Note: the PDK is modified. The flow below ran on IHP SG13G2 with a modified .lib file, in which the cells' delays, pin capacitances and power were randomly rescaled. The results are therefore not those of the original IHP SG13G2. The other PDK files (.lef, .gds, wire RC) are unchanged.

--- config.mk ---
export PLATFORM = ihp-sg13g2
export DESIGN_NAME = inst_fetch_unit
export DESIGN_NICKNAME = d
export VERILOG_FILES = /design/src/rtl/inst_fetch_unit.sv
export SDC_FILE = /design/constraint.sdc
export NUM_CORES = 1
export LEC_CHECK = 0
export BUFFER_PORTS_ARGS = -buffer_cell sg13g2_buf_2
export CORE_MARGIN = 30
export CORE_UTILIZATION = 45
export CTS_CLUSTER_DIAMETER = 50
export DETAILED_ROUTE_END_ITERATION = 10
export GPL_TIMING_DRIVEN = 1
export HOLD_SLACK_MARGIN = 0.1
export LIB_FILES = /design/modified/sg13g2_stdcell_typ_1p20V_25C.lib
export PLACE_DENSITY_LB_ADDON = 0.15
export SLEW_MARGIN = 20
export SYNTH_ARGS = -nofsm -noshare
export SYNTH_HDL_FRONTEND = slang
export SYNTH_SLANG_ARGS = --single-unit
--- constraint.sdc ---
create_clock -name clk -period 3 [get_ports clk]
set_input_delay 0.45 -clock clk [delete_from_list [all_inputs] [get_ports clk]]
set_output_delay 0.45 -clock clk [all_outputs]
set_load 0.02 [all_outputs]
--- src/rtl/inst_fetch_unit.sv ---
`default_nettype none
// inst_fetch_unit: owns the PC and sequences IDLE/FETCH/EXEC/HALT against a 1-cycle instruction ROM.
// Rev 1.0 - run, single-step and halt control for the debug view.
module inst_fetch_unit #(
  parameter int unsigned     PC_W     = 8,
  parameter logic [3:0]      HALT_OP  = 4'hF,
  parameter logic [PC_W-1:0] RESET_PC = '0
) (
  input  logic            clk,
  input  logic            rst_n,
  input  logic            run_en,
  input  logic            step,
  input  logic            jump,
  input  logic            jump_taken,
  input  logic [PC_W-1:0] jump_target,
  output logic [PC_W-1:0] imem_addr,
  input  logic [15:0]     imem_rdata,
  output logic [15:0]     inst,
  output logic            inst_valid,
  output logic [PC_W-1:0] pc,
  output logic            halted
);

  typedef enum logic [1:0] {
    S_IDLE  = 2'd0,
    S_FETCH = 2'd1,
    S_EXEC  = 2'd2,
    S_HALT  = 2'd3
  } state_t;

  state_t          state_q, state_d;
  logic [PC_W-1:0] pc_q, pc_d;
  logic [PC_W-1:0] addr_q, addr_d;
  logic [15:0]     inst_q, inst_d;

  always_ff @(posedge clk or negedge rst_n) begin
    if (!rst_n) begin
      state_q <= S_IDLE;
      pc_q    <= RESET_PC;
      addr_q  <= RESET_PC;
      inst_q  <= 16'h0000;
    end else begin
      state_q <= state_d;
      pc_q    <= pc_d;
      addr_q  <= addr_d;
      inst_q  <= inst_d;
    end
  end

  always_comb begin
    state_d = state_q;
    pc_d    = pc_q;
    addr_d  = addr_q;
    inst_d  = inst_q;
    case (state_q)
      S_IDLE: begin
        if (run_en || step) state_d = S_FETCH;
      end
      S_FETCH: begin
        inst_d  = imem_rdata;
        state_d = S_EXEC;
      end
      S_EXEC: begin
        if (inst_q[15:12] == HALT_OP) begin
          state_d = S_HALT;
        end else begin
          // Sequential increment wraps naturally at 2^PC_W.
          pc_d    = (jump && jump_taken) ? jump_target : pc_q + 1'b1;
          addr_d  = pc_d;
          state_d = run_en ? S_FETCH : S_IDLE;
        end
      end
      S_HALT: begin
        state_d = S_HALT;
      end
      default: begin
        state_d = S_IDLE;
      end
    endcase
  end

  // Decoded straight from the state flop so reset drops the commit strobe without waiting for a clock.
  assign inst_valid = (state_q == S_EXEC);
  assign halted     = (state_q == S_HALT);
  assign inst       = inst_q;
  assign pc         = pc_q;
  assign imem_addr  = addr_q;

endmodule
`default_nettype wire

--- ihp-sg13g2_excerpts/config.mk ---
# Some lines of ihp-sg13g2/config.mk
# A value set with ?= is a default, which the design's own settings replace.
export DONT_USE_CELLS += \
sg13g2_lgcp_1 \
sg13g2_sighold \
sg13g2_slgcp_1 \
sg13g2_dfrbp_2
export MIN_ROUTING_LAYER    ?= Metal2
export MAX_ROUTING_LAYER    ?= Metal5
--- ihp-sg13g2_excerpts/tech.lef ---
# Some lines of ihp-sg13g2/lef/sg13g2_tech.lef
LAYER Metal2
  TYPE ROUTING ;
  DIRECTION VERTICAL ;
  PITCH 0.48 ;
  WIDTH 0.20 ;
END Metal2
LAYER Metal3
  TYPE ROUTING ;
  DIRECTION HORIZONTAL ;
  PITCH 0.42 ;
  WIDTH 0.20 ;
END Metal3
LAYER Metal4
  TYPE ROUTING ;
  DIRECTION VERTICAL ;
  PITCH 0.48 ;
  WIDTH 0.20 ;
END Metal4
LAYER Metal5
  TYPE ROUTING ;
  DIRECTION HORIZONTAL ;
  PITCH 0.42 ;
  WIDTH 0.20 ;
END Metal5
# Some lines of ihp-sg13g2/lef/sg13g2_stdcell.lef
SITE CoreSite
  CLASS CORE ;
  SIZE 0.48 BY 3.78 ;
END CoreSite
--- ihp-sg13g2_excerpts/setRC.tcl ---
# Some lines of ihp-sg13g2/setRC.tcl
# Resistance in kohm and capacitance in pF, per um of wire. Final timing uses extracted values instead.
set_layer_rc -layer Metal2 -resistance 2.53519E-03 -capacitance 1.69121E-04
set_layer_rc -layer Metal3 -resistance 1.54329E-03 -capacitance 1.82832E-04
set_layer_rc -layer Metal4 -resistance 6.31424E-04 -capacitance 1.66454E-04
set_layer_rc -layer Metal5 -resistance 6.84051E-04 -capacitance 8.57431E-05
set_wire_rc -signal -resistance 2.07259E-03 -capacitance 1.73072E-04
set_wire_rc -clock -resistance 2.48603E-03 -capacitance 1.44812E-04
--- ihp-sg13g2_excerpts/modified/cells.lib ---
/* Modified .lib (not the original IHP SG13G2 values) */
/* An excerpt, not the whole library; the values are the modified ones that the flow read. Cells:
   for some kinds of gate, the type with the most instances after synthesis of the first run. It
   also covers part of the worst setup path after synthesis of the first run. Delay tables are given
   for some arcs of that path, cut to the rows and columns near its slews and loads. Where several
   tables fit an arc's edges, the slowest sets its delay; tables that set no delay on this path are
   left out. The other tables are samples, cut to their first index points. Everything else is left
   out. */
/* /design/modified/sg13g2_stdcell_typ_1p20V_25C.lib (modified) */
library (sg13g2_stdcell_typ_1p20V_25C) {
  delay_model : table_lookup;
  capacitive_load_unit (1,pf);
  leakage_power_unit : "1pW";
  time_unit : "1ns";
  voltage_unit : "1V";
  nom_voltage : 1.2;
  power_lut_template (POWER_7x7ds1) {
    variable_1 : input_transition_time;
    variable_2 : total_output_net_capacitance;
  }
  lu_table_template (TIMING_DELAY_7x7ds1) {
    variable_1 : input_net_transition;
    variable_2 : total_output_net_capacitance;
  }
  power_lut_template (passive_POWER_7x1ds1) {
    variable_1 : input_transition_time;
  }
  cell (sg13g2_a21oi_1) {
    area : 9.072;
    cell_leakage_power : 103.029;
    pin (Y) {
      direction : "output";
      function : "!((A1*A2)+B1)";
      timing () {
        related_pin : "A2";
        timing_sense : negative_unate;
        timing_type : combinational;
        cell_fall (TIMING_DELAY_7x7ds1) {
          index_1 ("0.0186, 0.0966, 0.174");
          index_2 ("0.001, 0.0234, 0.039");
          values ( \
            "0.054658, 0.172804, 0.252816", \
            "0.0906565, 0.219479, 0.300155", \
            "0.11432, 0.259904, 0.343827" \
          );
        }
      }
      timing () {
        related_pin : "B1";
        timing_sense : negative_unate;
        timing_type : combinational;
        when : "(A1 * !A2)";
        cell_rise (TIMING_DELAY_7x7ds1) {
          index_1 ("0.0186, 0.0966");
          index_2 ("0.001, 0.0234, 0.039");
          values ( \
            "0.0553148, 0.222353, 0.335575", \
            "0.0893427, 0.266399, 0.379931" \
          );
        }
      }
    }
    pin (A1) {
      direction : "input";
      capacitance : 0.00286322;
      rise_capacitance : 0.00283662;
      fall_capacitance : 0.00288982;
    }
    pin (A2) {
      direction : "input";
      capacitance : 0.00289702;
      rise_capacitance : 0.00294103;
      fall_capacitance : 0.002853;
    }
    pin (B1) {
      direction : "input";
      capacitance : 0.00273438;
      rise_capacitance : 0.00280136;
      fall_capacitance : 0.0026674;
    }
  }
  cell (sg13g2_and4_1) {
    area : 14.5152;
    cell_leakage_power : 180.772;
    pin (X) {
      direction : "output";
      function : "(A*B*C*D)";
      timing () {
        related_pin : "A";
        timing_sense : positive_unate;
        timing_type : combinational;
        cell_rise (TIMING_DELAY_7x7ds1) {
          index_1 ("0.0186, 0.0966, 0.174");
          index_2 ("0.001, 0.0234");
          values ( \
            "0.0933021, 0.161253", \
            "0.117965, 0.186479", \
            "0.138108, 0.207374" \
          );
        }
      }
    }
    pin (A) {
      direction : "input";
      capacitance : 0.00258305;
      rise_capacitance : 0.00256848;
      fall_capacitance : 0.00259762;
    }
    pin (B) {
      direction : "input";
      capacitance : 0.00272041;
      rise_capacitance : 0.00275798;
      fall_capacitance : 0.00268283;
    }
    pin (C) {
      direction : "input";
      capacitance : 0.0027154;
      rise_capacitance : 0.00276312;
      fall_capacitance : 0.00266768;
    }
    pin (D) {
      direction : "input";
      capacitance : 0.00272407;
      rise_capacitance : 0.00278208;
      fall_capacitance : 0.00266605;
    }
  }
  cell (sg13g2_buf_1) {
    area : 7.2576;
    cell_leakage_power : 87.1504;
    pin (X) {
      direction : "output";
      function : "A";
    }
    pin (A) {
      direction : "input";
      capacitance : 0.00217285;
      rise_capacitance : 0.00220102;
      fall_capacitance : 0.00214469;
    }
  }
  cell (sg13g2_buf_2) {
    area : 9.072;
    pin (X) {
      direction : "output";
      function : "A";
      timing () {
        related_pin : "A";
        timing_sense : positive_unate;
        timing_type : combinational;
        cell_fall (TIMING_DELAY_7x7ds1) {
          index_1 ("0.0186, 0.0966, 0.174");
          index_2 ("0.001, 0.0468");
          values ( \
            "0.0726468, 0.145856", \
            "0.115821, 0.190577", \
            "0.144207, 0.221229" \
          );
        }
      }
    }
    pin (A) {
      direction : "input";
      capacitance : 0.00251449;
      rise_capacitance : 0.00255648;
      fall_capacitance : 0.0024725;
    }
  }
  cell (sg13g2_dfrbpq_1) {
    area : 48.9888;
    cell_leakage_power : 398.202;
    pin (Q) {
      direction : "output";
      function : "IQ";
      timing () {
        related_pin : "CLK";
        timing_sense : non_unate;
        timing_type : rising_edge;
        cell_rise (TIMING_DELAY_7x7ds1) {
          index_1 ("0.0186, 0.0966, 0.174");
          index_2 ("0.001, 0.0234");
          values ( \
            "0.146933, 0.208263", \
            "0.18225, 0.24412", \
            "0.206379, 0.268135" \
          );
        }
      }
    }
    pin (CLK) {
      direction : "input";
      capacitance : 0.00265889;
      rise_capacitance : 0.00285058;
      fall_capacitance : 0.00243526;
      internal_power () {
        rise_power (passive_POWER_7x1ds1) {
          index_1 ("0.0186, 0.0966");
          values ( \
            "0.0148027, 0.0142851" \
          );
        }
      }
    }
    pin (D) {
      direction : "input";
      capacitance : 0.00136284;
      rise_capacitance : 0.00135315;
      fall_capacitance : 0.00137253;
    }
    pin (RESET_B) {
      direction : "input";
      capacitance : 0.00488319;
      rise_capacitance : 0.00489273;
      fall_capacitance : 0.00487524;
    }
    ff (IQ,IQN) {
      clear : "RESET_B'";
      clocked_on : "CLK";
      next_state : "D";
    }
  }
  cell (sg13g2_inv_1) {
    area : 5.4432;
    cell_leakage_power : 53.5527;
    pin (Y) {
      direction : "output";
      function : "!(A)";
      timing () {
        related_pin : "A";
        timing_sense : negative_unate;
        timing_type : combinational;
        cell_rise (TIMING_DELAY_7x7ds1) {
          index_1 ("0.0186, 0.0966");
          index_2 ("0.001, 0.0234");
          values ( \
            "0.0257059, 0.106121", \
            "0.0497917, 0.159224" \
          );
        }
      }
    }
    pin (A) {
      direction : "input";
      capacitance : 0.0028101;
      rise_capacitance : 0.00286082;
      fall_capacitance : 0.0027594;
    }
  }
  cell (sg13g2_mux2_1) {
    area : 18.144;
    cell_leakage_power : 219.242;
    pin (X) {
      direction : "output";
      function : "(!S*A0)+(S*A1)";
      timing () {
        related_pin : "A0";
        timing_sense : positive_unate;
        timing_type : combinational;
        cell_rise (TIMING_DELAY_7x7ds1) {
          index_1 ("0.0186, 0.0966, 0.174");
          index_2 ("0.001, 0.0234");
          values ( \
            "0.080873, 0.153164", \
            "0.117227, 0.189858", \
            "0.141965, 0.215511" \
          );
        }
      }
      internal_power () {
        related_pin : "S";
        rise_power (POWER_7x7ds1) {
          index_1 ("0.0186, 0.0966, 0.174");
          index_2 ("0.001, 0.0234");
          values ( \
            "0.00735218, 0.00766047", \
            "0.0072782, 0.00757085", \
            "0.00725293, 0.00748823" \
          );
        }
      }
    }
    pin (A0) {
      direction : "input";
      capacitance : 0.00300299;
      rise_capacitance : 0.00304885;
      fall_capacitance : 0.00295713;
    }
    pin (A1) {
      direction : "input";
      capacitance : 0.00311538;
      rise_capacitance : 0.00316105;
      fall_capacitance : 0.00306971;
    }
    pin (S) {
      direction : "input";
      capacitance : 0.00545433;
      rise_capacitance : 0.00550432;
      fall_capacitance : 0.00540435;
    }
  }
  cell (sg13g2_nand2_1) {
    area : 7.2576;
    pin (Y) {
      direction : "output";
      function : "!(A*B)";
      timing () {
        related_pin : "B";
        timing_sense : negative_unate;
        timing_type : combinational;
        cell_fall (TIMING_DELAY_7x7ds1) {
          index_1 ("0.0186, 0.0966");
          index_2 ("0.001, 0.0234, 0.039");
          values ( \
            "0.0459298, 0.167909, 0.251335", \
            "0.0781997, 0.216229, 0.300682" \
          );
        }
      }
    }
    pin (A) {
      direction : "input";
      capacitance : 0.00357855;
      rise_capacitance : 0.00363027;
      fall_capacitance : 0.00352683;
    }
    pin (B) {
      direction : "input";
      capacitance : 0.00369287;
      rise_capacitance : 0.00383908;
      fall_capacitance : 0.00354665;
    }
  }
  cell (sg13g2_nand3_1) {
    area : 9.072;
    cell_leakage_power : 92.4159;
    pin (Y) {
      direction : "output";
      function : "!(A*B*C)";
    }
    pin (A) {
      direction : "input";
      capacitance : 0.00357091;
      rise_capacitance : 0.00361552;
      fall_capacitance : 0.00352631;
    }
    pin (B) {
      direction : "input";
      capacitance : 0.00373177;
      rise_capacitance : 0.00386249;
      fall_capacitance : 0.00360105;
    }
    pin (C) {
      direction : "input";
      capacitance : 0.00369417;
      rise_capacitance : 0.00384431;
      fall_capacitance : 0.00354403;
    }
  }
  cell (sg13g2_nor2_1) {
    area : 7.2576;
    cell_leakage_power : 97.8497;
    pin (Y) {
      direction : "output";
      function : "!(A+B)";
      timing () {
        related_pin : "A";
        timing_sense : negative_unate;
        timing_type : combinational;
        cell_rise (TIMING_DELAY_7x7ds1) {
          index_1 ("0.0186, 0.0966, 0.174");
          index_2 ("0.001, 0.0234");
          values ( \
            "0.0427869, 0.176375", \
            "0.0669228, 0.208121", \
            "0.0800374, 0.23582" \
          );
        }
      }
    }
    pin (A) {
      direction : "input";
      capacitance : 0.00334475;
      rise_capacitance : 0.0033134;
      fall_capacitance : 0.0033761;
    }
    pin (B) {
      direction : "input";
      capacitance : 0.00321097;
      rise_capacitance : 0.00329205;
      fall_capacitance : 0.00312987;
    }
  }
  cell (sg13g2_o21ai_1) {
    area : 9.072;
    cell_leakage_power : 93.7136;
    pin (Y) {
      direction : "output";
      function : "!((A1+A2)*B1)";
      timing () {
        related_pin : "B1";
        timing_sense : negative_unate;
        timing_type : combinational;
        when : "(!A1 * A2)";
        cell_rise (TIMING_DELAY_7x7ds1) {
          index_1 ("0.0186, 0.0966");
          index_2 ("0.001, 0.0234");
          values ( \
            "0.0238523, 0.0945153", \
            "0.0454927, 0.134003" \
          );
        }
      }
      internal_power () {
        related_pin : "B1";
        rise_power (POWER_7x7ds1) {
          index_1 ("0.0186, 0.0966, 0.174");
          index_2 ("0.001, 0.0234");
          values ( \
            "0.00139817, 0.00182217", \
            "0.00127155, 0.00162731", \
            "0.00139397, 0.00150788" \
          );
        }
      }
    }
    pin (A1) {
      direction : "input";
      capacitance : 0.00407958;
      rise_capacitance : 0.00419166;
      fall_capacitance : 0.00396749;
    }
    pin (A2) {
      direction : "input";
      capacitance : 0.00404213;
      rise_capacitance : 0.00426832;
      fall_capacitance : 0.00381593;
    }
    pin (B1) {
      direction : "input";
      capacitance : 0.00388365;
      rise_capacitance : 0.00399254;
      fall_capacitance : 0.00377476;
    }
  }
}
# results with the modified .lib
Word-level counts from Yosys, hierarchy flattened:

Cells that the tools add are included.

* bits of input ports: 30
* output and inout port bits: 34
* word-level logic and storage cells: 19
* register bits: 26

* bitwise gates (word level): 1
* reduce and logical (&&, ||, !) cells: 4
* add/subtract/negate cells: 1
* equality and inequality tests: 5
* multiplexer cells: 5

Operators with widths (number)
* $add 8x1->8 const B: 1
* $mux 8: 1
* $pmux 2 s4: 1
* $eq 2x2->1 const B: 2
* $eq 4x4->1 const B: 1
* $mux 2: 2
* $eq 2x1->1 const B: 1
* $logic_not 2->1: 1
* $ne 2x2->1 const B: 1
* $reduce_and 2->1: 1
* $logic_and 1x1->1: 1
* $logic_or 1x1->1: 1
* $mux 1: 1
* $not 1->1: 1

Logic depth before layout (Yosys ltp):

Gate-level depths: netlist of the first run.

* word-level depth: 3
* depth in mapped cells: 6
* gate-level depth less buffers: 4

Worst setup path after synthesis of the first run:

Ideal clock, no wire load.

* kind: input port to flip-flop
* start: input port jump_taken
* end: register addr_q[5], in the netlist imem_addr[5]
* cell stages on the path: 5
* data required time: 2880 ps
* data arrival time: 1013 ps
* buffers on the path: 1
* slack: 1866 ps
* library setup time: 120 ps
* cell sequence: nand2_1 > buf_2 > o21ai_1 > a21oi_1 > a21oi_1

* longest elaborated chain between the ends: 2

RTL lines
* start, declared: RTL line 14 `input logic jump_taken,`
* $logic_and 1x1->1: RTL line 68 `pc_d = (jump && jump_taken) ? jump_target : pc_q + 1'b1;`
* $mux 8: RTL line 68
* end signal, assigned: RTL line 45 `addr_q <= addr_d;`
* end, declared: RTL line 33 `logic [PC_W-1:0] addr_q, addr_d;`

No other way between the ends.
A chain may end at the register's enable or synchronous reset.

Use of the excerpt's cells after synthesis of the first run:

Instances and area
* dfrbpq_1: number 26, area of all instances 1273.7 µm²
* mux2_1: number 17, area of all instances 308.4 µm²
* o21ai_1: number 11, area of all instances 99.8 µm²
* buf_1: number 8, area of all instances 58.1 µm²
* nor2_1: number 6, area of all instances 43.5 µm²
* inv_1: number 6, area of all instances 32.7 µm²
* a21oi_1: number 5, area of all instances 45.4 µm²
* nand3_1: number 4, area of all instances 36.3 µm²
* nand2_1: number 3, area of all instances 21.8 µm²
* and4_1: number 2, area of all instances 29.0 µm²
* buf_2: number 2, area of all instances 18.1 µm²
* types not in the excerpt (14): number 22, area of all instances 266.6 µm²
* total: number 112, area of all instances 2233.4 µm²

Slew, load and delay along the worst setup path after synthesis of the first run:

Ideal clock, no wire load.

* kind: input port to flip-flop
* arrival at the input port: 0.4500 ns

Arcs
* nand2_1: pins B to Y, edge in and out rise to fall, input transition 0.0000 ns, load capacitance 0.0201 pF, arc delay 0.1392 ns
* buf_2: pins A to X, edge in and out fall to fall, input transition 0.1587 ns, load capacitance 0.0354 pF, arc delay 0.1962 ns
* o21ai_1: pins B1 to Y, edge in and out fall to rise, input transition 0.0815 ns, load capacitance 0.0029 pF, arc delay 0.0487 ns
* a21oi_1: pins A2 to Y, edge in and out rise to fall, input transition 0.1021 ns, load capacitance 0.0027 pF, arc delay 0.1020 ns
* a21oi_1: pins B1 to Y, edge in and out fall to rise, input transition 0.0626 ns, load capacitance 0.0014 pF, arc delay 0.0772 ns

* data arrival time: 1.0133 ns
* data required time: 2.8797 ns
* slack: 1.8664 ns

# results with the modified .lib
==> results.json, run 1 <==
{
  "status": "complete, no violations",
  "num_io_pins": 64,
  "required_ps": 2550,
  "worst-path-max-fanout": 8,
  "placementRows": 18,
  "critical-path-top-delay-family": "buffers and inverters",
  "r2r-start": "state_q[1]",
  "rsz0062_at_grt": "false",
  "num_vias": 991,
  "cts_root_buf": "buf_4",
  "start_kind": "flip-flop",
  "wl_um": 5340,
  "critPathMaxStageDelay_ps": 180,
  "ys_types": 25,
  "via_per_inst": 5.54,
  "drt-initial-drc-count": 38,
  "hold_buffers": 0,
  "grt_first_pass_wirelength_um": 8070,
  "dr_wl_metal3_um": 2380,
  "yosys.area_share.xor_xnor_pct": 0,
  "gp_congestion": 0.548,
  "synth_compound_area_share_pct": 11.5,
  "path_cells": "buf_1 -> buf_2",
  "vdd_ir_drop_max_mv": 5.06,
  "yosys-top-cells-area": "dfrbpq_1, mux2_1, o21ai_1, buf_1, a21oi_1",
  "die_h_um": 130,
  "final_hold_viol_count": 0,
  "final.period_utilization_pct": 40.9,
  "num_antenna_cells": 0,
  "grt-ovfl-total": 0,
  "start_util_pct": 46.8,
  "arrival_ps": 780,
  "final_common_cell": "buf_2",
  "cap_violations": 0,
  "p_leak_uw": 0.0990,
  "drive_gt1_share_pct": 40.2,
  "firstDrtPassIters": 6,
  "yosysSeqAreaShare_pct": 57.0,
  "yosys_warnings": 1,
  "core_um2": 4770,
  "critPathKind": "reg -> out",
  "drcViolationCount": 0,
  "synthMuxAreaShare_pct": 13.8,
  "final_cell_mix": "buf_2, dfrbpq_1, mux2_1",
  "nNetsFinal": 209,
  "grt_start_max_net_pins": 9,
  "tap_cells": 0,
  "fmax_ghz": 0.815,
  "synth_comb_area_leader": "multiplexers",
  "ys_ff_latch": 26,
  "fin_tns_setup_ps": 0,
  "setup.worst_path.start": "imem_addr[0]",
  "clockBufferDepth": 2,
  "ant_nets": 0,
  "yosys.area_share.simple_pct": 11.0,
  "skew_ps": 4.33,
  "post-route-min-period_ps": 1230,
  "fanout_violations": 0,
  "antenna_found_initial": 0,
  "wire_per_inst_um": 29.8,
  "power.density_nw_per_um2": 627,
  "relSlewSlack_pct": 85.0,
  "worstSetupEndpointType": "output pin",
  "cts_made_buffers": 5,
  "grt_pass1_vias": 1104,
  "clkSinkCount": 26,
  "die_w_um": 130,
  "cts_tree": "done",
  "power_uw": 1780,
  "ctsResizeCount": 0,
  "cts_max_level": 2,
  "syn_area_per_cell_um2": 19.9,
  "route.layer.metal2.wl_um": 2950,
  "cts_setup_buffers": 0,
  "tightest_slew_ps": 377,
  "grt_use_total_pct": 4.36,
  "dpl.hpwl_um": 4490,
  "yosys.area.top_type": "dfrbpq_1",
  "maxSlewViolCount": 0,
  "dieArea_um2": 17000,
  "synth_top_area_share_pct": 57.0,
  "synthCells": 112,
  "clk_pin_slew_worst_paths_ps": 60,
  "crit_buf_inv": 2,
  "hp-start": "inst[8]",
  "hp-class": "reg -> reg",
  "n_fill_cell": 252,
  "setup_viol": 0,
  "syn2layout_area_growth_pct": 27.1,
  "portBuffers": 63,
  "synth.cell_area_um2": 2230,
  "wl_metal4_um": 13,
  "clock_latency_ps": 240,
  "crit_slowest_cell": "dfrbpq_1",
  "synth.net_count": 142
}
final timing paths:
| kind | slack (ps) | endpoint | depth (start not counted) |
|---|---|---|---|
| max | 1770 | pc[0] | 2 |
| min | 310 | inst[8] | 1 |
| max reg2reg | 1770 | imem_addr[0] | 5 |
| min reg2reg | 310 | inst[8] | 1 |
| max in group asynchronous | 1970 | inst[3] | 3 |
| min in group asynchronous | 480 | imem_addr[0] | 1 |
through the flow:
stage	hold slack, ps	worst slack [ps]	cells	util (%)	cell area [µm²]
after global placement	290	1630	172	57.8	2760
after global routing	326	1640	179	59.6	2840
after detailed placement	302	1580	172	57.8	2760
after CTS	314	1750	179	59.6	2840
after floorplan	282	1870	112	-	2230
final	313	1770	179	59.6	2840
synthesized netlist by cell type:
library cell / instances
a21o_1: 2
a21o_2: 1
a21oi_1: 5
a21oi_2: 1
a221oi_1: 1
a22oi_1: 4
and2_1: 1
and3_1: 1
and4_1: 2
buf_1: 8
buf_2: 2
buf_4: 1
buf_8: 1
dfrbpq_1: 26
inv_1: 6
mux2_1: 17
nand2_1: 3
nand2b_1: 2
nand3_1: 4
nand4_1: 2
nor2_1: 6
nor2_2: 1
nor2b_1: 3
nor3_2: 1
o21ai_1: 11
where the power goes:
part | total [µW] | switching, µW | internal, µW
Combinational | 612 | 322 | 290
Clock | 152 | 72.4 | 79.1
Sequential | 1020 | 81.2 | 936
Total | 1780 | 476 | 1300
layer usage:
metal   track usage, %  share of wire (%)  vias up
Metal5               0                  0        -
Metal4               0               0.24        0
Metal3            6.87                 45        6
Metal2            11.0                 55      442
Metal1               -                  -      543
flip-flops by register name, indices dropped and copies added, names as in the netlist:
signal	count
imem_addr	8
inst	16
state_q	2
worst reg2reg max path: cells and delay by family (launching register included):
family                 cells  stage delay (ps)
and+or+nand+nor            3              460
DFF                        1              210
buffers and inverters      1              240
muxes                      1              210
cell type report:
cell class                      count  area [µm²]  share of cell area [%]
Multi-Input combinational cell     68         813                    28.6
Sequential cell                    26        1270                    44.9
Inverter                            6        32.7                    1.15
Timing Repair Buffer               72         637                    22.4
Clock inverter                      2        10.9                   0.383
Clock buffer                        5        72.6                    2.56
kinds of logic (layout without fill, tap and decap cells):
logic type,after synthesis,in the layout
AOI/OAI and AO/OA,25,25
buffers and inverters,18,85
DFF,26,26
muxes,17,17
and+or+nand+nor,26,26
(Power assumes the default switching activity.)
==> inputs of run 2 (changes only) <==
clock period = 1.25 ns   (was 3 ns; I/O delays follow)
# results with the modified .lib
==> results.json, run 2 (synthesized netlist as in run 1, its figures left out) <==
{
  "n_fill_cell": 267,
  "power.density_nw_per_um2": 1500,
  "dpl.hpwl_um": 4700,
  "die_w_um": 130,
  "via_per_inst": 5.47,
  "status": "complete, no violations",
  "worstSetupEndpointType": "flip-flop",
  "largest_reg_flops": 16,
  "clkSinkCount": 26,
  "cap_violations": 0,
  "final_common_cell": "buf_2",
  "grt-ovfl-total": 0,
  "crit_path_end": "imem_addr[0]",
  "num_io_pins": 64,
  "r2r-end": "imem_addr[0]",
  "grt_start_max_net_pins": 9,
  "core_um2": 4770,
  "ctsResizeCount": 0,
  "rr_worst_depth": 5,
  "clock_latency_ps": 230,
  "grt_use_total_pct": 4.51,
  "cts_root_buf": "buf_4",
  "fmax_ghz": 0.903,
  "grt_first_pass_wirelength_um": 8150,
  "vdd_ir_drop_max_mv": 11.6,
  "wire_per_inst_um": 30.3,
  "final_hold_viol_count": 0,
  "final.period_utilization_pct": 88.6,
  "p_leak_uw": 0.0956,
  "r2r-start": "state_q[1]",
  "tightest_slew_ps": 255,
  "firstDrtPassIters": 4,
  "post-route-min-period_ps": 1110,
  "holdPathStages": 2,
  "hp-class": "in -> reg",
  "ant_nets": 0,
  "cts_setup_buffers": 0,
  "placementRows": 18,
  "critPathKind": "reg -> reg",
  "arrival_ps": 1240,
  "grt_pass1_vias": 1087,
  "required_ps": 1380,
  "antenna_found_initial": 0,
  "maxSlewViolCount": 0,
  "syn2layout_area_growth_pct": 28.6,
  "num_vias": 995,
  "hold_buffers": 0,
  "skew_ps": 8.33,
  "final_cell_mix": "buf_2, dfrbpq_1, mux2_1",
  "drive_gt1_share_pct": 41.2,
  "start_util_pct": 46.8,
  "drt-initial-drc-count": 52,
  "start_kind": "flip-flop",
  "wl_um": 5510,
  "cts_tree": "done",
  "relSlewSlack_pct": 89.8,
  "portBuffers": 63,
  "worst_hold_slack_ps": 154,
  "cts_max_level": 2,
  "dieArea_um2": 17000,
  "nNetsFinal": 212,
  "fanout_violations": 0,
  "num_antenna_cells": 0,
  "clk_pin_slew_worst_paths_ps": 60,
  "rsz0062_at_grt": "false",
  "reg2reg_slack_ps": 140,
  "clockBufferDepth": 2,
  "worst-path-max-fanout": 8,
  "die_h_um": 130,
  "drcViolationCount": 0,
  "setup_viol": 0,
  "tap_cells": 0,
  "setup.worst_path.start": "state_q[1]",
  "fin_tns_setup_ps": 0,
  "gp_congestion": 0.539,
  "cts_made_buffers": 5
}
==> run 2: cell count changes in the layout (fill, tap and decap cells not counted), sizes merged <==
| cell | previous run | this run |
|---|---|---|
| buf | 77 | 80 |
==> run 2: worst min path at each step <==
stage,start,endpoint
after global placement,state_q[0],state_q[1]
after floorplan,rst_n,imem_addr[0]
after global routing,imem_rdata[6],inst[6]
after detailed placement,inst[9],inst[9]
final,imem_rdata[6],inst[6]
after CTS,imem_rdata[6],inst[6]
==> run 2: cell type report <==
cell class / instances / area (µm²) / share of cell area, %
clock buffers: 5 / 72.6 / 2.53
clock inverters: 2 / 10.9 / 0.379
inverters: 6 / 32.7 / 1.14
multi-input cells: 68 / 813 / 28.3
flip-flops and latches: 26 / 1270 / 44.3
repair buffers: 75 / 670 / 23.3
==> run 2: per-stage QoR <==
stage	area [µm²]	setup slack, ps	utilization [%]	total power (µW)	std cells
floorplan	2230	150	-	3370	112
global placement	2790	213	58.5	3970	175
detailed placement	2790	147	58.5	4000	175
CTS	2870	141	60.2	4350	182
global route	2870	48.4	60.2	4500	182
finish	2870	142	60.2	4300	182
==> run 2: power by group <==
part | internal (µW) | switching (µW) | total, µW
Clock | 190 | 166 | 356
Combinational | 718 | 773 | 1490
Sequential | 2250 | 206 | 2450
Total | 3150 | 1140 | 4300
==> run 2: worst max-delay path, stage by stage (launching register included) <==
cell and delay (ps):
dfrbpq_1 210, nor2b_1 140, nor2b_1 180, buf_2 190
mux2_1 190, nand2b_1 100
==> run 2: metal layers <==
metal | up-vias | wire length, µm | share of wire, % | track usage [%]
Metal4 | 0 | 17 | 0.31 | 0
Metal1 | 549 | - | - | -
Metal3 | 8 | 2510 | 46 | 7.42
Metal2 | 438 | 2980 | 54 | 11.0
Metal5 | - | 0 | 0 | 0
